The PDK used here is ASAP7 with modified .lib files: the timing, capacitance and power values were changed, while the .lef, .gds and wire RC files are unchanged. All results below are for the modified .lib, and differ from what the original PDK gives.

==> config.mk <==
export PLATFORM = asap7
export DESIGN_NAME = adbg_wb_arbiter
export DESIGN_NICKNAME = d
export VERILOG_FILES = /design/src/rtl/adbg_wb_arb_pkg.sv /design/src/rtl/adbg_wb_arb_watchdog.sv /design/src/rtl/adbg_wb_arbiter.sv
export SDC_FILE = /design/constraint.sdc
export NUM_CORES = 1
export LEC_CHECK = 0
export BUFFER_PORTS_ARGS = -buffer_cell BUFx2_ASAP7_75t_R
export CORE_UTILIZATION = 33
export CORNER = TC
export DETAILED_ROUTE_END_ITERATION = 8
export GPL_ROUTABILITY_DRIVEN = 1
export PLACE_DENSITY = 0.75
export SETUP_SLACK_MARGIN = 10.0
export SYNTH_ARGS = -nofsm -noshare
export SYNTH_HDL_FRONTEND = slang
export SYNTH_SLANG_ARGS = --single-unit
export TC_NLDM_LIB_FILES = /design/modified/asap7sc7p5t_AO_RVT_TT_nldm_211120.lib /design/modified/asap7sc7p5t_INVBUF_RVT_TT_nldm_220122.lib /design/modified/asap7sc7p5t_OA_RVT_TT_nldm_211120.lib /design/modified/asap7sc7p5t_SIMPLE_RVT_TT_nldm_211120.lib /design/modified/asap7sc7p5t_SEQ_RVT_TT_nldm_220123.lib
==> constraint.sdc <==
# times in ps, capacitances in fF
create_clock -name wb_clk_i -period 890 [get_ports wb_clk_i]
set_input_delay 44.5 -clock wb_clk_i [delete_from_list [all_inputs] [get_ports wb_clk_i]]
set_output_delay 44.5 -clock wb_clk_i [all_outputs]
set_load 1 [all_outputs]
==> src/rtl/adbg_wb_arb_pkg.sv <==
// Shared types and constants for the two-master debug/CPU Wishbone arbiter.
package adbg_wb_arb_pkg;

    typedef enum logic [1:0] {
        IDLE    = 2'd0,
        GNT_DBG = 2'd1,
        GNT_CPU = 2'd2,
        TOUT    = 2'd3
    } arb_state_t;

    localparam logic [2:0] CTI_CLASSIC = 3'b000;
    localparam logic [2:0] CTI_INCR    = 3'b010;
    localparam logic [2:0] CTI_EOB     = 3'b111;

    localparam int GNT_DBG_IDX = 0;
    localparam int GNT_CPU_IDX = 1;

    function automatic logic cti_is_legal(input logic [2:0] cti);
        return (cti == CTI_CLASSIC) || (cti == CTI_INCR) || (cti == CTI_EOB);
    endfunction

endpackage

==> src/rtl/adbg_wb_arb_watchdog.sv <==
// Hung-access watchdog: counts unterminated strobe cycles and flags a forced error.
module adbg_wb_arb_watchdog
    import adbg_wb_arb_pkg::*;
#(
    parameter int TIMEOUT = 255
) (
    input  logic i_clk,
    input  logic i_rst,
    input  logic i_active,
    output logic o_fire,
    output logic o_timeout
);

    localparam logic [15:0] LIMIT = 16'(TIMEOUT - 1);

    logic [15:0] r_count;
    logic        r_pulse;

    assign o_fire    = (TIMEOUT != 0) && i_active && (r_count == LIMIT);
    assign o_timeout = r_pulse;

    // Any termination, strobe gap or loss of grant drops i_active and restarts the count.
    always_ff @(posedge i_clk) begin
        if (i_rst) begin
            r_count <= '0;
            r_pulse <= 1'b0;
        end else begin
            r_pulse <= o_fire;
            if ((TIMEOUT != 0) && i_active && !o_fire) begin
                r_count <= r_count + 16'd1;
            end else begin
                r_count <= '0;
            end
        end
    end

endmodule

==> src/rtl/adbg_wb_arbiter.sv <==
// Two-master Wishbone arbiter: debug BIU (master 0) and system CPU/DMA (master 1)
// share one slave port; grants are registered and held for the whole bus cycle.
module adbg_wb_arbiter
    import adbg_wb_arb_pkg::*;
#(
    parameter int ADDR_WIDTH   = 32,
    parameter int DATA_WIDTH   = 32,
    parameter int DBG_PRIORITY = 1,
    parameter int TIMEOUT      = 255
) (
    input  logic                    wb_clk_i,
    input  logic                    wb_rst_i,

    input  logic                    dbg_cyc_i,
    input  logic                    dbg_stb_i,
    input  logic                    dbg_we_i,
    input  logic [DATA_WIDTH/8-1:0] dbg_sel_i,
    input  logic [ADDR_WIDTH-1:0]   dbg_adr_i,
    input  logic [DATA_WIDTH-1:0]   dbg_dat_i,
    input  logic [2:0]              dbg_cti_i,
    input  logic [1:0]              dbg_bte_i,
    output logic [DATA_WIDTH-1:0]   dbg_dat_o,
    output logic                    dbg_ack_o,
    output logic                    dbg_err_o,

    input  logic                    cpu_cyc_i,
    input  logic                    cpu_stb_i,
    input  logic                    cpu_we_i,
    input  logic [DATA_WIDTH/8-1:0] cpu_sel_i,
    input  logic [ADDR_WIDTH-1:0]   cpu_adr_i,
    input  logic [DATA_WIDTH-1:0]   cpu_dat_i,
    input  logic [2:0]              cpu_cti_i,
    input  logic [1:0]              cpu_bte_i,
    output logic [DATA_WIDTH-1:0]   cpu_dat_o,
    output logic                    cpu_ack_o,
    output logic                    cpu_err_o,

    output logic                    wb_cyc_o,
    output logic                    wb_stb_o,
    output logic                    wb_we_o,
    output logic [DATA_WIDTH/8-1:0] wb_sel_o,
    output logic [ADDR_WIDTH-1:0]   wb_adr_o,
    output logic [DATA_WIDTH-1:0]   wb_dat_o,
    output logic [2:0]              wb_cti_o,
    output logic [1:0]              wb_bte_o,
    input  logic [DATA_WIDTH-1:0]   wb_dat_i,
    input  logic                    wb_ack_i,
    input  logic                    wb_err_i,

    output logic [1:0]              gnt_o,
    output logic                    timeout_o
);

    localparam logic OWN_DBG = 1'(GNT_DBG_IDX);
    localparam logic OWN_CPU = 1'(GNT_CPU_IDX);

    arb_state_t r_state;
    arb_state_t w_state_nxt;
    logic       r_owner;
    logic       w_owner_nxt;
    logic       r_last;
    logic       w_last_nxt;
    logic       w_release;
    logic       w_own_cyc;
    logic       w_oth_cyc;
    logic       w_gnt_dbg;
    logic       w_gnt_cpu;
    logic       w_tout;
    logic       w_own_dbg;
    logic       w_own_cpu;
    logic       w_wd_active;
    logic       w_wd_fire;

    assign w_gnt_dbg = (r_state == GNT_DBG);
    assign w_gnt_cpu = (r_state == GNT_CPU);
    assign w_tout    = (r_state == TOUT);
    assign w_own_dbg = w_gnt_dbg || (w_tout && (r_owner == OWN_DBG));
    assign w_own_cpu = w_gnt_cpu || (w_tout && (r_owner == OWN_CPU));

    assign w_wd_active = (w_gnt_dbg || w_gnt_cpu) && wb_stb_o && !wb_ack_i && !wb_err_i;

    adbg_wb_arb_watchdog #(
        .TIMEOUT (TIMEOUT)
    ) u_watchdog (
        .i_clk     (wb_clk_i),
        .i_rst     (wb_rst_i),
        .i_active  (w_wd_active),
        .o_fire    (w_wd_fire),
        .o_timeout (timeout_o)
    );

    always_ff @(posedge wb_clk_i) begin
        if (wb_rst_i) begin
            r_state <= IDLE;
            r_owner <= OWN_DBG;
            r_last  <= OWN_DBG;
        end else begin
            r_state <= w_state_nxt;
            r_owner <= w_owner_nxt;
            r_last  <= w_last_nxt;
        end
    end

    // Release hands the bus straight to a waiting master, so there is no dead cycle.
    always_comb begin
        w_state_nxt = r_state;
        w_owner_nxt = r_owner;
        w_last_nxt  = r_last;
        w_release   = 1'b0;
        w_own_cyc   = (r_owner == OWN_CPU) ? cpu_cyc_i : dbg_cyc_i;
        w_oth_cyc   = (r_owner == OWN_CPU) ? dbg_cyc_i : cpu_cyc_i;

        case (r_state)
            IDLE: begin
                if (dbg_cyc_i && (!cpu_cyc_i || (DBG_PRIORITY != 0) || (r_last == OWN_CPU))) begin
                    w_state_nxt = GNT_DBG;
                    w_owner_nxt = OWN_DBG;
                end else if (cpu_cyc_i) begin
                    w_state_nxt = GNT_CPU;
                    w_owner_nxt = OWN_CPU;
                end
            end
            GNT_DBG, GNT_CPU: begin
                if (!w_own_cyc) begin
                    w_release = 1'b1;
                end else if (w_wd_fire) begin
                    w_state_nxt = TOUT;
                end
            end
            TOUT: begin
                if (w_own_cyc) begin
                    w_state_nxt = (r_owner == OWN_CPU) ? GNT_CPU : GNT_DBG;
                end else begin
                    w_release = 1'b1;
                end
            end
            default: w_state_nxt = IDLE;
        endcase

        if (w_release) begin
            w_last_nxt = r_owner;
            if (w_oth_cyc) begin
                w_owner_nxt = ~r_owner;
                w_state_nxt = (r_owner == OWN_CPU) ? GNT_DBG : GNT_CPU;
            end else begin
                w_state_nxt = IDLE;
            end
        end
    end

    always_comb begin
        wb_cyc_o  = 1'b0;
        wb_stb_o  = 1'b0;
        wb_we_o   = 1'b0;
        wb_sel_o  = '0;
        wb_adr_o  = '0;
        wb_dat_o  = '0;
        wb_cti_o  = CTI_CLASSIC;
        wb_bte_o  = '0;
        dbg_dat_o = '0;
        dbg_ack_o = 1'b0;
        dbg_err_o = 1'b0;
        cpu_dat_o = '0;
        cpu_ack_o = 1'b0;
        cpu_err_o = 1'b0;
        gnt_o     = '0;

        if (w_own_dbg) begin
            wb_we_o  = dbg_we_i;
            wb_sel_o = dbg_sel_i;
            wb_adr_o = dbg_adr_i;
            wb_dat_o = dbg_dat_i;
            wb_cti_o = dbg_cti_i;
            wb_bte_o = dbg_bte_i;
        end else if (w_own_cpu) begin
            wb_we_o  = cpu_we_i;
            wb_sel_o = cpu_sel_i;
            wb_adr_o = cpu_adr_i;
            wb_dat_o = cpu_dat_i;
            wb_cti_o = cpu_cti_i;
            wb_bte_o = cpu_bte_i;
        end

        if (w_gnt_dbg) begin
            wb_cyc_o  = dbg_cyc_i;
            wb_stb_o  = dbg_cyc_i && dbg_stb_i;
            dbg_dat_o = wb_dat_i;
            dbg_ack_o = wb_ack_i && dbg_cyc_i;
            dbg_err_o = wb_err_i && dbg_cyc_i;
        end

        if (w_gnt_cpu) begin
            wb_cyc_o  = cpu_cyc_i;
            wb_stb_o  = cpu_cyc_i && cpu_stb_i;
            cpu_dat_o = wb_dat_i;
            cpu_ack_o = wb_ack_i && cpu_cyc_i;
            cpu_err_o = wb_err_i && cpu_cyc_i;
        end

        // The slave is cut off during the timeout cycle; only the forced error is visible.
        if (w_tout) begin
            dbg_err_o = (r_owner == OWN_DBG);
            cpu_err_o = (r_owner == OWN_CPU);
        end

        gnt_o[GNT_DBG_IDX] = w_own_dbg;
        gnt_o[GNT_CPU_IDX] = w_own_cpu;
    end

    a_gnt_onehot: assert property (@(posedge wb_clk_i) disable iff (wb_rst_i) $onehot0(gnt_o));
    a_cti_legal:  assert property (@(posedge wb_clk_i) disable iff (wb_rst_i)
                                   wb_stb_o |-> cti_is_legal(wb_cti_o));

endmodule

==> asap7_excerpts/config.mk <==
# Some lines of asap7/config.mk
# The design's config.mk overrides what is set with ?=.
export DONT_USE_CELLS          = *x1p*_ASAP7* *xp*_ASAP7*
export DONT_USE_CELLS          += SDF* ICG*
export IO_PLACER_H             ?= M4
export IO_PLACER_V             ?= M5
export PLACE_DENSITY ?= 0.60
export MIN_ROUTING_LAYER       ?= M2
export MIN_CLK_ROUTING_LAYER   ?= M4
export MAX_ROUTING_LAYER       ?= M7
==> asap7_excerpts/tech.lef <==
# Some lines of asap7/lef/asap7_tech_1x_201209.lef
LAYER M1
  TYPE ROUTING ;
  DIRECTION VERTICAL ;
  PITCH 0.036 ;
  WIDTH 0.018 ;
END M1
LAYER M2
  TYPE ROUTING ;
  DIRECTION HORIZONTAL ;
  WIDTH 0.018 ;
  PITCH 0.045 0.036 ;
END M2
LAYER M3
  TYPE ROUTING ;
  DIRECTION VERTICAL ;
  PITCH 0.036 ;
  WIDTH 0.018 ;
END M3
LAYER M4
  TYPE ROUTING ;
  DIRECTION HORIZONTAL ;
  PITCH 0.048 ;
  WIDTH 0.024 ;
END M4
LAYER M5
  TYPE ROUTING ;
  DIRECTION VERTICAL ;
  PITCH 0.048 ;
  WIDTH 0.024 ;
END M5
LAYER M6
  TYPE ROUTING ;
  DIRECTION HORIZONTAL ;
  PITCH 0.064 ;
  WIDTH 0.032 ;
END M6
LAYER M7
  TYPE ROUTING ;
  DIRECTION VERTICAL ;
  PITCH 0.064 ;
  WIDTH 0.032 ;
  TYPE ROUTING ;
  DIRECTION VERTICAL ;
END M7
# Some lines of asap7/lef/asap7sc7p5t_28_R_1x_220121a.lef
SITE asap7sc7p5t
  CLASS CORE ;
  SIZE 0.054 BY 0.270 ;
END asap7sc7p5t
==> asap7_excerpts/setRC.tcl <==
# Some lines of asap7/setRC.tcl
# kohm/um and fF/um, for estimates until the routed wires are extracted.
set_layer_rc -layer M2 -resistance 4.62311E-02 -capacitance 1.84542E-01
set_layer_rc -layer M3 -resistance 3.63251E-02 -capacitance 1.53955E-01
set_layer_rc -layer M4 -resistance 2.03083E-02 -capacitance 1.89434E-01
set_layer_rc -layer M5 -resistance 1.93005E-02 -capacitance 1.71593E-01
set_layer_rc -layer M6 -resistance 1.18619E-02 -capacitance 1.76146E-01
set_layer_rc -layer M7 -resistance 1.25311E-02 -capacitance 1.47030E-01
set_wire_rc -signal -resistance 3.23151E-02 -capacitance 1.73323E-01
set_wire_rc -clock -resistance 5.13971E-02 -capacitance 1.44549E-01
==> asap7_excerpts/modified/cells.lib <==
/* modified .lib: these are not the original PDK's values */
/* An excerpt, not the whole library; the values are the modified ones that the flow read. It holds,
   for a selection of cell families, the type with the most instances after synthesis of the first
   run. Some cells of the worst setup path after layout of the first run are included. Some of that
   path's arcs have their delay table, with only the index points near the path's slews and loads.
   Where several tables fit an arc's edges, the slowest sets its delay; tables that set no delay on
   this path are left out. The other tables are samples, cut to their first index points. Units and
   nominal conditions, the same in each file, are given once. Everything else is left out. */
/* /design/modified/asap7sc7p5t_AO_RVT_TT_nldm_211120.lib (modified) */
library (asap7sc7p5t_AO_RVT_TT_nldm_211120) {
  delay_model : table_lookup;
  capacitive_load_unit (1,ff);
  leakage_power_unit : "1pW";
  time_unit : "1ps";
  voltage_unit : "1V";
  nom_voltage : 0.7;
  lu_table_template (delay_template_7x7_x1) {
    variable_1 : input_net_transition;
    variable_2 : total_output_net_capacitance;
  }
  power_lut_template (power_template_7x7_x1) {
    variable_1 : input_transition_time;
    variable_2 : total_output_net_capacitance;
  }
  cell (AO22x1_ASAP7_75t_R) {
    area : 0.13122;
    leakage_power () {
      value : 104.191;
    }
    pin (Y) {
      direction : output;
      function : "(A1 * A2) + (B1 * B2)";
      max_capacitance : 46.08;
      timing () {
        related_pin : "A2";
        timing_sense : positive_unate;
        timing_type : combinational;
        when : "(A1 * !B1 * B2)";
        cell_rise (delay_template_7x7_x1) {
          index_1 ("80, 160, 320");
          index_2 ("0.72, 1.44, 2.88");
          values ( \
            "53.2522, 58.334, 67.0891", \
            "67.2359, 72.6569, 81.5566", \
            "85.3493, 91.3575, 100.85" \
          );
        }
      }
      internal_power () {
        related_pin : "B2";
        when : "(!A1 * !A2 * B1)";
        rise_power (power_template_7x7_x1) {
          index_1 ("5, 10");
          index_2 ("0.72, 1.44");
          values ( \
            "0.100637, 0.104761", \
            "0.0978924, 0.101596" \
          );
        }
      }
    }
    pin (A1) {
      direction : input;
      capacitance : 0.377019;
    }
    pin (A2) {
      direction : input;
      capacitance : 0.412662;
    }
    pin (B1) {
      direction : input;
      capacitance : 0.400901;
    }
    pin (B2) {
      direction : input;
      capacitance : 0.427676;
    }
  }
}
/* /design/modified/asap7sc7p5t_INVBUF_RVT_TT_nldm_220122.lib (modified) */
library (asap7sc7p5t_INVBUF_RVT_TT_nldm_211120) {
  lu_table_template (delay_template_7x7_x1) {
    variable_1 : input_net_transition;
    variable_2 : total_output_net_capacitance;
  }
  cell (BUFx2_ASAP7_75t_R) {
    area : 0.0729;
    leakage_power () {
      value : 129.605;
    }
    pin (Y) {
      direction : output;
      function : "A";
      max_capacitance : 92.16;
    }
    pin (A) {
      direction : input;
      capacitance : 0.411395;
    }
  }
  cell (BUFx3_ASAP7_75t_R) {
    area : 0.08748;
    pin (Y) {
      direction : output;
      function : "A";
      max_capacitance : 92.16;
      timing () {
        related_pin : "A";
        timing_sense : positive_unate;
        timing_type : combinational;
        cell_fall (delay_template_7x7_x1) {
          index_1 ("10, 20");
          index_2 ("23.04, 46.08, 92.16");
          values ( \
            "57.6756, 90.7705, 156.728", \
            "62.2536, 95.3136, 161.266" \
          );
        }
      }
    }
    pin (A) {
      direction : input;
      capacitance : 0.484784;
    }
  }
  cell (INVx1_ASAP7_75t_R) {
    area : 0.04374;
    leakage_power () {
      value : 44.5082;
    }
    pin (Y) {
      direction : output;
      function : "!A";
      max_capacitance : 46.08;
      timing () {
        related_pin : "A";
        timing_sense : negative_unate;
        timing_type : combinational;
        cell_rise (delay_template_7x7_x1) {
          index_1 ("80, 160");
          index_2 ("23.04, 46.08");
          values ( \
            "114.418, 198.57", \
            "143.227, 226.687" \
          );
        }
      }
    }
    pin (A) {
      direction : input;
      capacitance : 0.551736;
    }
  }
}
/* /design/modified/asap7sc7p5t_OA_RVT_TT_nldm_211120.lib (modified) */
library (asap7sc7p5t_OA_RVT_TT_nldm_211120) {
  lu_table_template (delay_template_7x7_x1) {
    variable_1 : input_net_transition;
    variable_2 : total_output_net_capacitance;
  }
  cell (OA21x2_ASAP7_75t_R) {
    area : 0.10206;
    leakage_power () {
      value : 106.693;
    }
    pin (Y) {
      direction : output;
      function : "(A1 * B) + (A2 * B)";
      max_capacitance : 92.16;
      timing () {
        related_pin : "B";
        timing_sense : positive_unate;
        timing_type : combinational;
        when : "(A1 * !A2)";
        cell_rise (delay_template_7x7_x1) {
          index_1 ("80, 160, 320");
          index_2 ("11.52, 23.04");
          values ( \
            "79.5286, 111.403", \
            "91.8785, 123.875", \
            "108.744, 140.622" \
          );
        }
      }
    }
    pin (A1) {
      direction : input;
      capacitance : 0.660074;
    }
    pin (A2) {
      direction : input;
      capacitance : 0.69602;
    }
    pin (B) {
      direction : input;
      capacitance : 0.681458;
    }
  }
}
/* /design/modified/asap7sc7p5t_SIMPLE_RVT_TT_nldm_211120.lib (modified) */
library (asap7sc7p5t_SIMPLE_RVT_TT_nldm_211120) {
  lu_table_template (delay_template_7x7_x1) {
    variable_1 : input_net_transition;
    variable_2 : total_output_net_capacitance;
  }
  power_lut_template (power_template_7x7_x1) {
    variable_1 : input_transition_time;
    variable_2 : total_output_net_capacitance;
  }
  cell (AND3x1_ASAP7_75t_R) {
    area : 0.08748;
    leakage_power () {
      value : 80.608;
    }
    pin (Y) {
      direction : output;
      function : "(A * B * C)";
      max_capacitance : 46.08;
      timing () {
        related_pin : "A";
        timing_sense : positive_unate;
        timing_type : combinational;
        cell_rise (delay_template_7x7_x1) {
          index_1 ("5, 10");
          index_2 ("0.72, 1.44");
          values ( \
            "18.8368, 22.0896", \
            "19.9511, 23.2447" \
          );
        }
      }
      internal_power () {
        related_pin : "C";
        rise_power (power_template_7x7_x1) {
          index_1 ("5, 10, 20");
          index_2 ("0.72, 1.44, 2.88");
          values ( \
            "0.0855733, 0.0893062, 0.0933183", \
            "0.0827593, 0.0863211, 0.0903573", \
            "0.0786108, 0.0818424, 0.0838473" \
          );
        }
      }
    }
    pin (A) {
      direction : input;
      capacitance : 0.483599;
    }
    pin (B) {
      direction : input;
      capacitance : 0.453472;
    }
    pin (C) {
      direction : input;
      capacitance : 0.452878;
    }
  }
  cell (NAND2x1_ASAP7_75t_R) {
    area : 0.08748;
    leakage_power () {
      value : 74.8131;
    }
    pin (Y) {
      direction : output;
      function : "(!A) + (!B)";
      max_capacitance : 46.08;
      timing () {
        related_pin : "A";
        timing_sense : negative_unate;
        timing_type : combinational;
        cell_rise (delay_template_7x7_x1) {
          index_1 ("5, 10, 20");
          index_2 ("0.72, 1.44");
          values ( \
            "15.1506, 19.4783", \
            "17.655, 22.1248", \
            "22.996, 27.3816" \
          );
        }
      }
    }
    pin (A) {
      direction : input;
      capacitance : 1.00008;
    }
    pin (B) {
      direction : input;
      capacitance : 1.00023;
    }
  }
  cell (NOR2x1_ASAP7_75t_R) {
    area : 0.08748;
    leakage_power () {
      value : 85.3453;
    }
    pin (Y) {
      direction : output;
      function : "(!A * !B)";
      max_capacitance : 46.08;
      timing () {
        related_pin : "A";
        timing_sense : negative_unate;
        timing_type : combinational;
        cell_rise (delay_template_7x7_x1) {
          index_1 ("5, 10, 20");
          index_2 ("0.72, 1.44, 2.88");
          values ( \
            "8.83134, 11.501, 16.7604", \
            "10.2621, 12.9529, 18.2395", \
            "12.5337, 15.5278, 20.8429" \
          );
        }
      }
    }
    pin (A) {
      direction : input;
      capacitance : 0.921251;
    }
    pin (B) {
      direction : input;
      capacitance : 0.935806;
    }
  }
  cell (OR2x2_ASAP7_75t_R) {
    area : 0.08748;
    leakage_power () {
      value : 103.628;
    }
    pin (Y) {
      direction : output;
      function : "(A) + (B)";
      max_capacitance : 92.16;
      timing () {
        related_pin : "A";
        timing_sense : positive_unate;
        timing_type : combinational;
        cell_rise (delay_template_7x7_x1) {
          index_1 ("5, 10");
          index_2 ("1.44, 2.88");
          values ( \
            "16.2604, 19.2253", \
            "17.8108, 20.7898" \
          );
        }
      }
    }
    pin (A) {
      direction : input;
      capacitance : 0.521919;
    }
    pin (B) {
      direction : input;
      capacitance : 0.536387;
    }
  }
  cell (XNOR2x2_ASAP7_75t_R) {
    area : 0.16038;
    leakage_power () {
      value : 219.979;
    }
    pin (Y) {
      direction : output;
      function : "(A * B) + (!A * !B)";
      max_capacitance : 92.16;
      timing () {
        related_pin : "A";
        timing_sense : positive_unate;
        timing_type : combinational;
        when : "B";
        cell_rise (delay_template_7x7_x1) {
          index_1 ("5, 10");
          index_2 ("1.44, 2.88");
          values ( \
            "17.6518, 20.6308", \
            "18.5825, 21.5612" \
          );
        }
      }
    }
    pin (A) {
      direction : input;
      capacitance : 0.787851;
    }
    pin (B) {
      direction : input;
      capacitance : 0.761682;
    }
  }
}
/* /design/modified/asap7sc7p5t_SEQ_RVT_TT_nldm_220123.lib (modified) */
library (asap7sc7p5t_SEQ_RVT_TT_nldm_220123) {
  lu_table_template (delay_template_7x7) {
    variable_1 : input_net_transition;
    variable_2 : total_output_net_capacitance;
  }
  power_lut_template (passive_power_template_7x1) {
    variable_1 : input_transition_time;
  }
  cell (DFFHQNx1_ASAP7_75t_R) {
    area : 0.2916;
    leakage_power () {
      value : 188.384;
    }
    pin (QN) {
      direction : output;
      function : "IQN";
      max_capacitance : 46.08;
      timing () {
        related_pin : "CLK";
        timing_sense : non_unate;
        timing_type : rising_edge;
        cell_fall (delay_template_7x7) {
          index_1 ("20, 40, 80, 160");
          index_2 ("0.72, 1.44");
          values ( \
            "55.4474, 61.2033", \
            "61.6487, 67.3958", \
            "70.1274, 75.9059", \
            "81.6429, 87.3832" \
          );
        }
      }
    }
    pin (CLK) {
      direction : input;
      capacitance : 0.398778;
      internal_power () {
        when : "(!D * !QN)";
        fall_power (passive_power_template_7x1) {
          index_1 ("5, 10");
          values ( \
            "0.70582, 0.701598" \
          );
        }
      }
    }
    pin (D) {
      direction : input;
      capacitance : 0.46941;
    }
    ff (IQN,IQNN) {
      clocked_on : "CLK";
      next_state : "!D";
    }
  }
}
(results with the modified .lib)
Yosys cells after proc, flatten, opt, wreduce, memory -nomap -nowiden
Cells that the tools add are included.
Widths: inputs -> output; s select.
{"block": "word_totals", "regBits": 20, "input_bits": 188, "out_inout_bits": 147, "elab_cells": 82}
{"block": "op_classes", "n_addsub": 1, "eq_ne": 8, "n_mux": 43, "bitwise_logic": 2, "n_reduce_logical": 24}
{"cell": "$mux 32", "n": 6}
{"cell": "$mux 2", "n": 11}
{"cell": "$mux 1", "n": 21}
{"cell": "$add 16x1->16 const B", "n": 1}
{"cell": "$eq 16x8->1 const B", "n": 1}
{"cell": "$logic_and 1x1->1", "n": 13}
{"cell": "$mux 4", "n": 2}
{"cell": "$mux 3", "n": 2}
{"cell": "$ne 3x3->1 const B", "n": 2}
{"cell": "$pmux 2 s3", "n": 1}
{"cell": "$eq 2x2->1 const B", "n": 2}
{"cell": "$ne 4x4->1 const B", "n": 1}
{"cell": "$reduce_and 4->1", "n": 1}
{"cell": "$reduce_or 2->1", "n": 2}
{"cell": "$logic_not 1->1", "n": 3}
{"cell": "$logic_or 1x1->1", "n": 3}
{"cell": "$ne 3x2->1 const B", "n": 1}
{"cell": "$reduce_or 3->1", "n": 1}
{"cell": "$eq 2x1->1 const B", "n": 1}
{"cell": "$logic_not 2->1", "n": 1}
{"cell": "$not 1->1", "n": 2}

Logic depth before layout (Yosys ltp)
Gate-level depths: netlist of the first run.
{"block": "depth", "word_depth": 11, "mapped_depth": 7, "mapped_depth_nobuf": 6}

By module
From an unflattened synthesis of the first run, not the netlist that was laid out.
{"block": "hier_totals", "hier_cells": 308, "hier_area_um2": 36.931}
{"mod": "adbg_wb_arbiter", "instances": 1, "cells_per_inst": 227, "area_each_um2": 25.369, "seq_area_each_um2": 0.875}
{"mod": "adbg_wb_arb_watchdog", "instances": 1, "cells_per_inst": 81, "area_each_um2": 11.562, "seq_area_each_um2": 4.957}

Worst setup path after synthesis of the first run
OpenSTA, ideal clock, no wires.
{"block": "synth_timing", "path_kind": "register -> output", "start": "reg r_state[0]", "end": "out wb_adr_o[0]", "arrival_ps": 285.7, "t_required_ps": 845.5, "path_slack_ps": 559.8, "path_stages_with_launch": 8, "n_path_buf": 4, "cell_sequence": "DFFHQNx1 BUFx2 INVx1 BUFx2 OA21x2 BUFx3 BUFx2 AO22x1"}
{"block": "synth_via", "elab_chain_len": 5, "elab_cells_between_ends": 9, "classes_between": "eq/ne (3); mux (2); reduce/logical (4)"}
{"element": "from (decl)", "line": "adbg_wb_arbiter.sv:57", "rtl": "arb_state_t r_state;"}
{"element": "from (signal assigned)", "line": "adbg_wb_arbiter.sv:98", "rtl": "r_state <= w_state_nxt;"}
{"element": "$eq 2x2->1", "line": "adbg_wb_arbiter.sv:76", "rtl": "assign w_tout = (r_state == TOUT);"}
{"element": "$logic_and 1x1->1", "line": "adbg_wb_arbiter.sv:78", "rtl": "assign w_own_cpu = w_gnt_cpu || (w_tout && (r_owner == OWN_CPU));"}
{"element": "$logic_or 1x1->1", "line": "adbg_wb_arbiter.sv:78"}
{"element": "$mux 32", "line": "adbg_wb_arbiter.sv:175", "rtl": "end else if (w_own_cpu) begin"}
{"element": "$mux 32 (*)", "line": "adbg_wb_arbiter.sv:168", "rtl": "if (w_own_dbg) begin"}
{"element": "to (decl)", "line": "adbg_wb_arbiter.sv:42", "rtl": "output logic [ADDR_WIDTH-1:0] wb_adr_o,"}
Every way passes the cells marked *; elsewhere a longest branch is shown, timed or not.

Worst setup path in the final report of the first run
{"block": "layout_timing", "start": "reg r_state[0]", "end": "out wb_sel_o[2]"}
{"block": "layout_via", "elab_chain_len": 5, "elab_cells_between_ends": 9, "classes_between": "eq/ne (3); mux (2); reduce/logical (4)"}
{"element": "$eq 2x2->1", "line": "adbg_wb_arbiter.sv:76"}
{"element": "$logic_and 1x1->1", "line": "adbg_wb_arbiter.sv:78"}
{"element": "$logic_or 1x1->1", "line": "adbg_wb_arbiter.sv:78"}
{"element": "$mux 4", "line": "adbg_wb_arbiter.sv:175"}
{"element": "$mux 4 (*)", "line": "adbg_wb_arbiter.sv:168"}
{"element": "to (decl)", "line": "adbg_wb_arbiter.sv:41", "rtl": "output logic [DATA_WIDTH/8-1:0] wb_sel_o,"}
Marked as above.

Cells and area after synthesis of the first run, for the excerpt's cell types
{"cell": "AND3x1", "n": 82, "total_area_um2": 7.173}
{"cell": "AO22x1", "n": 74, "total_area_um2": 9.710}
{"cell": "BUFx2", "n": 39, "total_area_um2": 2.843}
{"cell": "DFFHQNx1", "n": 20, "total_area_um2": 5.832}
{"cell": "NAND2x1", "n": 12, "total_area_um2": 1.050}
{"cell": "INVx1", "n": 12, "total_area_um2": 0.525}
{"cell": "OA21x2", "n": 6, "total_area_um2": 0.612}
{"cell": "OR2x2", "n": 6, "total_area_um2": 0.525}
{"cell": "NOR2x1", "n": 5, "total_area_um2": 0.437}
{"cell": "BUFx3", "n": 3, "total_area_um2": 0.262}
{"cell": "XNOR2x2", "n": 2, "total_area_um2": 0.321}
{"cell": "other types (19)", "n": 52, "total_area_um2": 5.788}
{"cell": "total", "n": 313, "total_area_um2": 35.079}

Worst setup path after layout of the first run, arc by arc
Extracted parasitics: loads include the wires, and delays are computed at the effective capacitance, not at the whole load.
{"block": "layout_path_start", "path_kind": "register -> output", "launch_clk_at_ps": 58.8}
{"cell": "DFFHQNx1", "pins": "CLK -> QN", "edges": "rise -> fall", "wire_delay_in_ps": 0.0, "input_slew_ps": 40.1, "output_load_fF": 0.51, "cell_delay_ps": 60.0, "out_arrival_ps": 118.8}
{"cell": "BUFx3", "pins": "A -> Y", "edges": "fall -> fall", "wire_delay_in_ps": 0.0, "input_slew_ps": 18.2, "output_load_fF": 29.04, "cell_delay_ps": 66.7, "out_arrival_ps": 185.5}
{"cell": "INVx1", "pins": "A -> Y", "edges": "fall -> rise", "wire_delay_in_ps": 2.3, "input_slew_ps": 100.6, "output_load_fF": 23.87, "cell_delay_ps": 123.2, "out_arrival_ps": 310.9}
{"cell": "OA21x2", "pins": "B -> Y", "edges": "rise -> rise", "wire_delay_in_ps": 0.9, "input_slew_ps": 212.1, "output_load_fF": 15.91, "cell_delay_ps": 107.9, "out_arrival_ps": 419.7}
{"cell": "BUFx3", "pins": "A -> Y", "edges": "rise -> rise", "wire_delay_in_ps": 2.3, "input_slew_ps": 111.9, "output_load_fF": 24.74, "cell_delay_ps": 86.5, "out_arrival_ps": 508.5}
{"cell": "AO22x1", "pins": "A2 -> Y", "edges": "rise -> rise", "wire_delay_in_ps": 10.6, "input_slew_ps": 114.6, "output_load_fF": 0.81, "cell_delay_ps": 59.9, "out_arrival_ps": 579.0}
{"cell": "BUFx2", "pins": "A -> Y", "edges": "rise -> rise", "wire_delay_in_ps": 0.1, "input_slew_ps": 21.3, "output_load_fF": 1.20, "cell_delay_ps": 29.0, "out_arrival_ps": 608.1}
{"block": "layout_path_end", "arrival_ps": 608.3, "t_required_ps": 845.5, "path_slack_ps": 237.2}

(results with the modified .lib)
==> impl_metrics.toml, run 1 <==
[status]
outcome = "finished, final reports clean"

[grt]
use_m4_pct = 9.918
grt_start_max_net_pins = 49
grt_pass1_wl_um = 2522
m3_usage_pct = 22.90
busiest_layer = "M2"
use_m2_pct = 27.02
grt_pass1_vias = 4393
grt_use_total_pct = 13.28
gr-total-overflow = 0

[cts]
clock_path_buffers = 2
clkSinkCount = 20
cts_tree = "done"
path_clk_slew_ps = 40
ctsResizeCount = 0
cts_buffers = 3
cts_setup_buffers = 0
htreeDepth = 1
cts_root_buf = "BUFx2"
clock_latency_ps = 59

[yosys]
synth_warnings = 1
synth-main-ff-cell = "DFFHQNx1"
synth-seq-cells = 20
ys_types = 30
synth_area_per_cell_um2 = 0.1121
synth_comb_area_leader = "compound AO/OA/AOI/OAI gates"
synth_async_sr_flop_share_pct = 0
yosysSeqAreaShare_pct = 16.63
syn_inst = 313
synth-compound-area-share_pct = 35.25
synth_top_area_share_pct = 27.68
synth-simple-area-share_pct = 34.79
yosysTopAreaCell = "AO22x1"
syn-cell-area_um2 = 35.08
synth-xor-area-share_pct = 1.829
synth.area.top_cells = "AO22x1, AND3x1, DFFHQNx1"
synth.most_common_cell = "AND3x1"
synth_commonest_cells = "AND3x1, AO22x1, BUFx2, DFFHQNx1"
synth_nets = 501
synthAdderAreaFrac_pct = 0

[power]
seqPwrFrac_pct = 23.2
pwr-share-clk_pct = 7.8
power_switching_share_pct = 38.45
ir_drop_mv = 0.8194
p_sw_uw = 61.42
comb_power_share_pct = 68.9
power.internal_uw = 98.28
leakagePower_uw = 0.04856
power_density_nw_per_um2 = 2715

[route]
postRouteAntennaNets = 0
via_count = 4851
drc_errors = 0
post_drt_wl_per_cell_um = 2.610
wl_um = 1788
vias_per_cell = 7.082
drtIter0Drc = 115
firstDrtPassIters = 4

[timing]
period_minus_slack_ps = 652.8
tightest_slew_ps = 279.7
setup_ws_ps = 237.2
fin_skew_ps = 4.524
drv_slew = 0
finalSetupTns_ps = 0
fin_crit_sh_pct = 73.35
hold_violations = 0
slew_headroom_pct = 12.61
rsz0062_at_grt = "no"
timing.fmax_mhz = 1532
setup-violations-final = 0

[die]
io_pins = 335
die_y_um = 12.31
rows = 37
die_w_um = 12.31
core_um2 = 102.5
dieArea_um2 = 151.5
start_util_pct = 34.22

[setup_path]
crit_fanout = 46
worstPathCellList = "BUFx3 > INVx1 > OA21x2 > BUFx3 > AO22x1 > BUFx2"
worst_ep_required_time_ps = 846
cpMostUsedCell = "BUFx3"
worst_path_dominant_cell_family = "buffers and inverters"
timing.reg2reg.setup_slack_ps = 421
path_buf_inv = 4
max_stage_delay_ps = 123
cp-start-kind = "flop"
critPathSlowestCell = "INVx1"
end_kind = "output pin"
criticalPathCategory = "reg -> out"
worstPathArrival_ps = 608

[cells_and_area]
seqCellArea_um2 = 5.832
nets = 800
antenna_cells = 0
drive_above_1_share_pct = 60.72
area_growth_pct = 67.71
fillers = 600
multi_input_area_um2 = 25.21
fin_util_pct = 57.40

[place]
dp_slack_ps = 319.0
gp_congestion = 0.6843
portBuffers = 334
hpwl_um = 1534

[hold_path]
hold_class = "in -> reg"

[flow_run]
max_cap_violations = 0
-- logic make-up after synthesis --
group	after synthesis
AO/OA/AOI/OAI	98
XOR/XNOR	4
buffers and inverters	57
flip-flops	20
AND/OR/NAND/NOR	134
-- metrics by stage --
| step | area [um2] | power [uW] | hold slack, ps | cells |
|---|---|---|---|---|
| 2_1_floorplan | 35.08 | 99.18 | 40.08 | 313 |
| 3_3_place_gp | 58.42 | 147.8 | 72.19 | 680 |
| 3_5_place_dp | 58.42 | 148.6 | 72.61 | 680 |
| 4_1_cts | 58.76 | 160.3 | 0.2025 | 684 |
| 5_1_grt | 58.83 | 166.2 | 22.87 | 685 |
| 6_report | 58.83 | 159.8 | 23.09 | 685 |
-- tightest hold or removal path, cell delays in order --
cell,delay [ps]
BUFx2,18
BUFx2,30
NOR2x1,13
-- metal layers --
layer,wire length [um],share of wire (%)
M7,0,0
M6,0,0
M5,187,10
M4,349,20
M3,690,39
M2,560,31
-- final timing paths --
path,start,endpoint,depth (start not counted)
hold reg to reg,u_watchdog.r_count[7],u_watchdog.r_count[7],2
setup / recovery,r_state[0],wb_sel_o[2],6
setup reg to reg,r_state[1],u_watchdog.r_count[13],7
hold / removal,wb_rst_i,r_owner,3
-- cells in the final DEF (no fill, tap or decap) --
| cell type | Yosys | final |
|---|---|---|
| BUFx2 | 39 | 338 |
| AND3x1 | 82 | 82 |
| AO22x1 | 74 | 74 |
| DFFHQNx1 | 20 | 20 |
| INVx1 | 12 | 12 |
| NAND2x1 | 12 | 12 |
| AND4x1 | 7 | 7 |
| OA21x2 | 6 | 6 |
| AND2x2 | 6 | 6 |
| OR2x2 | 6 | 6 |
| OR3x1 | 6 | 6 |
| NOR2x1 | 5 | 5 |
| AO21x1 | 5 | 5 |
| OA211x2 | 4 | 4 |
| BUFx3 | 3 | 4 |
| AOI21x1 | 3 | 3 |
| OR5x1 | 3 | 3 |
| OAI21x1 | 3 | 3 |
| XNOR2x2 | 2 | 2 |
| NOR3x1 | 2 | 2 |
| OR4x1 | 2 | 2 |
| XOR2x2 | 2 | 2 |
| AND5x1 | 1 | 1 |
| AO221x1 | 1 | 1 |
| OAI22x1 | 1 | 1 |
| AOI22x1 | 1 | 1 |
| OR4x2 | 1 | 1 |
| NOR2x2 | 1 | 1 |
| BUFx4f | 1 | 1 |
-- timing repair --
item | CTS | global route
hold buffers | 0 | 1
endpoints found under the setup margin | 0 | 0
endpoints found under the hold margin | 0 | 1
-- power groups by stage --
stage | clock network, uW | logic [uW] | registers (uW)
finish | 12.5 | 110 | 37.1
floorplan | 0 | 63.7 | 35.5
global route | 13.5 | 116 | 37.2
CTS | 12.8 | 111 | 36.9
detailed placement | 0 | 110 | 38.5
global placement | 0 | 109 | 38.5
-- final cells by class --
cell class,count,area share [%]
flip-flops and latches,20,9.913
clock buffers,4,0.5700
multi-input cells,236,42.85
inverters,12,0.8922
well taps,74,3.668
repair buffers,339,42.11
-- state kept, by name (all words and copies together) (netlist names) --
signal and cells:
u_watchdog.r_count 16, r_state 2, r_owner 1, u_watchdog.o_timeout 1
Power figures use the tool's default switching activity.
==> inputs of run 2 (changes only) <==
--- a/config.mk
+++ b/config.mk
@@ -6,11 +6,11 @@
 export NUM_CORES = 1
 export LEC_CHECK = 0
 export BUFFER_PORTS_ARGS = -buffer_cell BUFx2_ASAP7_75t_R
-export CORE_UTILIZATION = 33
+export CORE_UTILIZATION = 32
 export CORNER = TC
 export DETAILED_ROUTE_END_ITERATION = 8
 export GPL_ROUTABILITY_DRIVEN = 1
-export PLACE_DENSITY = 0.75
+export PLACE_DENSITY = 0.76
 export SETUP_SLACK_MARGIN = 10.0
 export SYNTH_ARGS = -nofsm -noshare
 export SYNTH_HDL_FRONTEND = slang
==> constraint.sdc (replaced) <==
# times in ps, capacitances in fF
create_clock -name wb_clk_i -period 570 [get_ports wb_clk_i]
set_input_delay 28.5 -clock wb_clk_i [delete_from_list [all_inputs] [get_ports wb_clk_i]]
set_output_delay 28.5 -clock wb_clk_i [all_outputs]
set_load 1 [all_outputs]
(results with the modified .lib)
==> impl_metrics.toml, run 2 (synthesis gave the netlist of run 1 again) <==
[cells_and_area]
antenna_cells = 0
fin_area_um2 = 59.03
layout_commonest_cell = "BUFx2"
final_cell_mix = "BUFx2, AND3x1, AO22x1, DFFHQNx1"
reg_top3 = "u_watchdog.r_count x16, r_state x2"
fin_util_pct = 55.21
top_register = "u_watchdog.r_count"
nets = 801
drive_above_1_share_pct = 60.78
largest_register_ffs = 16
area_growth_pct = 68.29

[setup_path]
worstPathCellList = "BUFx3 > OA21x2 > AO22x1 > BUFx2"
crit_fanout = 75
cp-start-kind = "flop"
critPathSlowestCell = "OA21x2"
end_kind = "output pin"
criticalPathCategory = "reg -> out"
max_stage_delay_ps = 159
worst_ep_required_time_ps = 542
worstPathArrival_ps = 498

[grt]
gr-total-overflow = 0
grt_start_max_net_pins = 76
grt_pass1_wl_um = 2572
grt_pass1_vias = 4459
grt_use_total_pct = 13.44

[timing]
slew_headroom_pct = 8.705
rsz0062_at_grt = "no"
setup-violations-final = 0
hold_violations = 0
finalSetupTns_ps = 0
drv_slew = 0
fin_crit_sh_pct = 92.30
fin_skew_ps = 4.264
tightest_slew_ps = 292.1
timing.fmax_mhz = 1901
period_minus_slack_ps = 526.1

[cts]
clock_path_buffers = 2
cts_setup_buffers = 0
clock_latency_ps = 58
htreeDepth = 1
ctsResizeCount = 0
clkSinkCount = 20
cts_buffers = 3
cts_tree = "done"
path_clk_slew_ps = 39
cts_root_buf = "BUFx2"

[die]
die_w_um = 12.47
io_pins = 335
die_y_um = 12.47
dieArea_um2 = 155.5
rows = 38
core_um2 = 106.9
start_util_pct = 32.81

[route]
via_count = 4933
firstDrtPassIters = 4
vias_per_cell = 7.170
drc_errors = 0
postRouteAntennaNets = 0
drtIter0Drc = 142
wl_um = 1882
post_drt_wl_per_cell_um = 2.735

[power]
totalPowerFinal_uw = 252.2
ir_drop_mv = 1.755
power_density_nw_per_um2 = 4273
leakagePower_uw = 0.04884

[status]
outcome = "finished, final reports clean"

[hold_path]
hold_class = "in -> reg"

[place]
portBuffers = 334
hpwl_um = 1586
place_area_um2 = 58.63
gp_congestion = 0.6442

[flow_run]
max_cap_violations = 0
==> run 2: cell types whose count changed in the layout (fill, tap and decap cells not counted), sizes merged <==
cell,delta
BUF,+1
==> run 2: final timing paths <==
check / start / end / slack [ps] / depth (start not counted)
min reg2reg: u_watchdog.r_count[7] / u_watchdog.r_count[7] / 75 / 2
min: wb_rst_i / r_owner / 8 / 3
max: r_state[1] / wb_dat_o[13] / 44 / 4
max reg2reg: r_state[0] / u_watchdog.r_count[13] / 152 / 7
==> run 2: power breakdown <==
group / total, uW / switching, uW / internal [uW]
logic: 178 / 84.1 / 93.6
clock network: 18.9 / 10.6 / 8.32
registers: 55.6 / 2.88 / 52.7
==> run 2: layout make-up <==
class	instances	area [um2]
Clock buffer	4	0.3353
Tap cell	76	2.216
Inverter	12	0.5249
Timing Repair Buffer	340	24.92
Fill cell	583	47.90
Sequential cell	20	5.832
Multi-Input combinational cell	236	25.21
==> run 2: repair_timing <==
item / in CTS / in global routing
endpoints found under the hold margin: 1 / 0
hold buffers: 1 / 0
endpoints found under the setup margin: 0 / 0
==> run 2: metal layers <==
metal / wire (um) / track usage, %
M2: 549 / 27.59
M3: 706 / 22.42
M4: 434 / 11.23
M5: 191 / 5.874
M6: 0 / 0
M7: 0 / 0
==> run 2: per-stage QoR <==
| step | hold slack, ps | setup slack, ps | std cells |
|---|---|---|---|
| 2_1_floorplan | 24.08 | 241.4 | 313 |
| 3_3_place_gp | 55.91 | 139.4 | 683 |
| 3_5_place_dp | 56.70 | 134.8 | 683 |
| 4_1_cts | 6.002 | 60.25 | 688 |
| 5_1_grt | 6.718 | 31.26 | 688 |
| 6_report | 7.821 | 43.89 | 688 |
==> run 2: worst max-delay path, delay by kind of cell (launching register included) <==
kind            cells  cell delay (ps)
compound gates      2              243
buf+inv             2              102
flops               1               66
==> inputs of run 3 (changes only) <==
--- a/config.mk
+++ b/config.mk
@@ -6,11 +6,13 @@
 export NUM_CORES = 1
 export LEC_CHECK = 0
 export BUFFER_PORTS_ARGS = -buffer_cell BUFx2_ASAP7_75t_R
-export CORE_UTILIZATION = 32
+export CELL_PAD_IN_SITES_DETAIL_PLACEMENT = 1
+export CELL_PAD_IN_SITES_GLOBAL_PLACEMENT = 1
+export CORE_UTILIZATION = 21
 export CORNER = TC
 export DETAILED_ROUTE_END_ITERATION = 8
 export GPL_ROUTABILITY_DRIVEN = 1
-export PLACE_DENSITY = 0.76
+export PLACE_DENSITY = 0.77
 export SETUP_SLACK_MARGIN = 10.0
 export SYNTH_ARGS = -nofsm -noshare
 export SYNTH_HDL_FRONTEND = slang
(results with the modified .lib)
==> impl_metrics.toml, run 3 (synthesis gave the netlist of run 1 again) <==
[status]
outcome = "finished, final reports clean"

[place]
portBuffers = 334
dp_slack_ps = 172.1
hpwl_um = 1534
gp_congestion = 0.6634

[timing]
tightest_slew_ps = 287.6
fin_crit_sh_pct = 85.43
period_minus_slack_ps = 486.9
rsz0062_at_grt = "no"
setup-violations-final = 0
setup_ws_ps = 83.05
hold_violations = 0
slew_headroom_pct = 10.13
fin_skew_ps = 2.932
drv_slew = 0
finalSetupTns_ps = 0
timing.fmax_mhz = 2054

[cells_and_area]
largest_register_ffs = 16
final_cell_mix = "BUFx2, AND3x1, AO22x1, DFFHQNx1"
fin_util_pct = 36.54
layout_commonest_cell = "BUFx2"
fillers = 1112
drive_above_1_share_pct = 60.78
reg_top3 = "u_watchdog.r_count x16, r_state x2"
antenna_cells = 0
nets = 801
top_register = "u_watchdog.r_count"
area_growth_pct = 69.87

[power]
pwr-share-clk_pct = 9.4
comb_power_share_pct = 68.5
p_sw_uw = 94.05
power.internal_uw = 158.4
power_density_nw_per_um2 = 4237
seqPwrFrac_pct = 22.1
ir_drop_mv = 1.229
leakagePower_uw = 0.04884
power_switching_share_pct = 37.25

[die]
io_pins = 335
rows = 47
dieArea_um2 = 222.7
start_util_pct = 21.51
die_w_um = 14.92
die_y_um = 14.92
core_um2 = 163.1

[route]
drtIter0Drc = 99
postRouteAntennaNets = 0
firstDrtPassIters = 3
post_drt_wl_per_cell_um = 2.572
via_count = 4888
m3_length_um = 748
routed.top_layer = "M5"
vias_per_cell = 6.924
drc_errors = 0
wl_m4_um = 219
wl_m2_um = 648
wl_um = 1816

[setup_path]
worstReg2RegEnd = "u_watchdog.r_count[13]"
criticalPathCategory = "reg -> out"
worstPathArrival_ps = 458
startpoint = "r_state[1]"
ff2ff_path_depth = 7
cp-start-kind = "flop"
timing.reg2reg.setup_slack_ps = 177
end_kind = "output pin"
worst_ep_required_time_ps = 542
critical_path.endpoint = "wb_dat_o[2]"
r2r_start = "r_state[1]"
crit_fanout = 75

[hold_path]
hold_class = "in -> reg"

[cts]
cts_root_buf = "BUFx4"
htreeDepth = 1
path_clk_slew_ps = 27
clock_path_buffers = 2
cts_tree = "done"
clock_latency_ps = 68
cts_setup_buffers = 0
clkSinkCount = 20
cts_buffers = 3

[grt]
gr-total-overflow = 0
grt_pass1_wl_um = 2665
grt_use_total_pct = 9.221
grt_start_max_net_pins = 76
grt_pass1_vias = 4653

[flow_run]
max_cap_violations = 0
## run 3: changes by cell type in the layout (fill, tap and decap cells not counted)
cell / delta
BUFx2: -3
BUFx4: +3
BUFx3: +1
BUFx6f: -1
## run 3: how the worst min path moves through the flow
stage,cells past startpoint,to,start
after floorplan,1,r_owner,wb_rst_i
after global routing,3,r_owner,wb_rst_i
after global placement,2,r_owner,wb_rst_i
after detailed placement,2,r_owner,wb_rst_i
after CTS,3,r_owner,wb_rst_i
final,3,r_owner,wb_rst_i
## run 3: per-stage QoR
step	instance area (um2)	power (uW)	instances	hold slack, ps
after floorplan	35.08	154.9	313	24.08
after global placement	59.09	229.2	701	57.38
after detailed placement	59.09	231.8	701	57.42
after CTS	59.59	254.1	706	1.096
after global routing	59.59	263.1	706	1.282
final	59.59	252.5	706	1.276
## run 3: area by class of cell
cell class | count | area [um2] | share of cell area, %
multi-input combinational | 236 | 25.21 | 42.30
timing repair buffer | 340 | 24.86 | 41.72
sequential | 20 | 5.832 | 9.787
tap | 94 | 2.741 | 4.600
inverter | 12 | 0.5249 | 0.8808
clock buffer | 4 | 0.4228 | 0.7096
## run 3: routing by layer
layer  up-vias  global-route usage (%)
M4         197                   4.405
M7           -                       0
M2        2471                   19.17
M5           0                   5.497
M3         439                   16.45
M1        1781                       -
M6           0                       0
## run 3: critical path, cell delays in order (launching register included)
cell	delay, ps
DFFHQNx1	97
OA21x2	152
AO22x1	82
BUFx2	31
## run 3: power groups by stage
stage / Combinational [uW] / Sequential (uW) / Clock (uW)
floorplan: 99.4 / 55.5 / 0
detailed placement: 174 / 58.0 / 0
global placement: 171 / 57.9 / 0
CTS: 174 / 55.7 / 23.9
finish: 173 / 55.7 / 23.7
global route: 182 / 55.9 / 25.4
## run 3: timing repair
action / in CTS / in global routing
gates resized for setup: 0 / 0
hold buffers: 1 / 0
hold endpoints to repair: 1 / 0
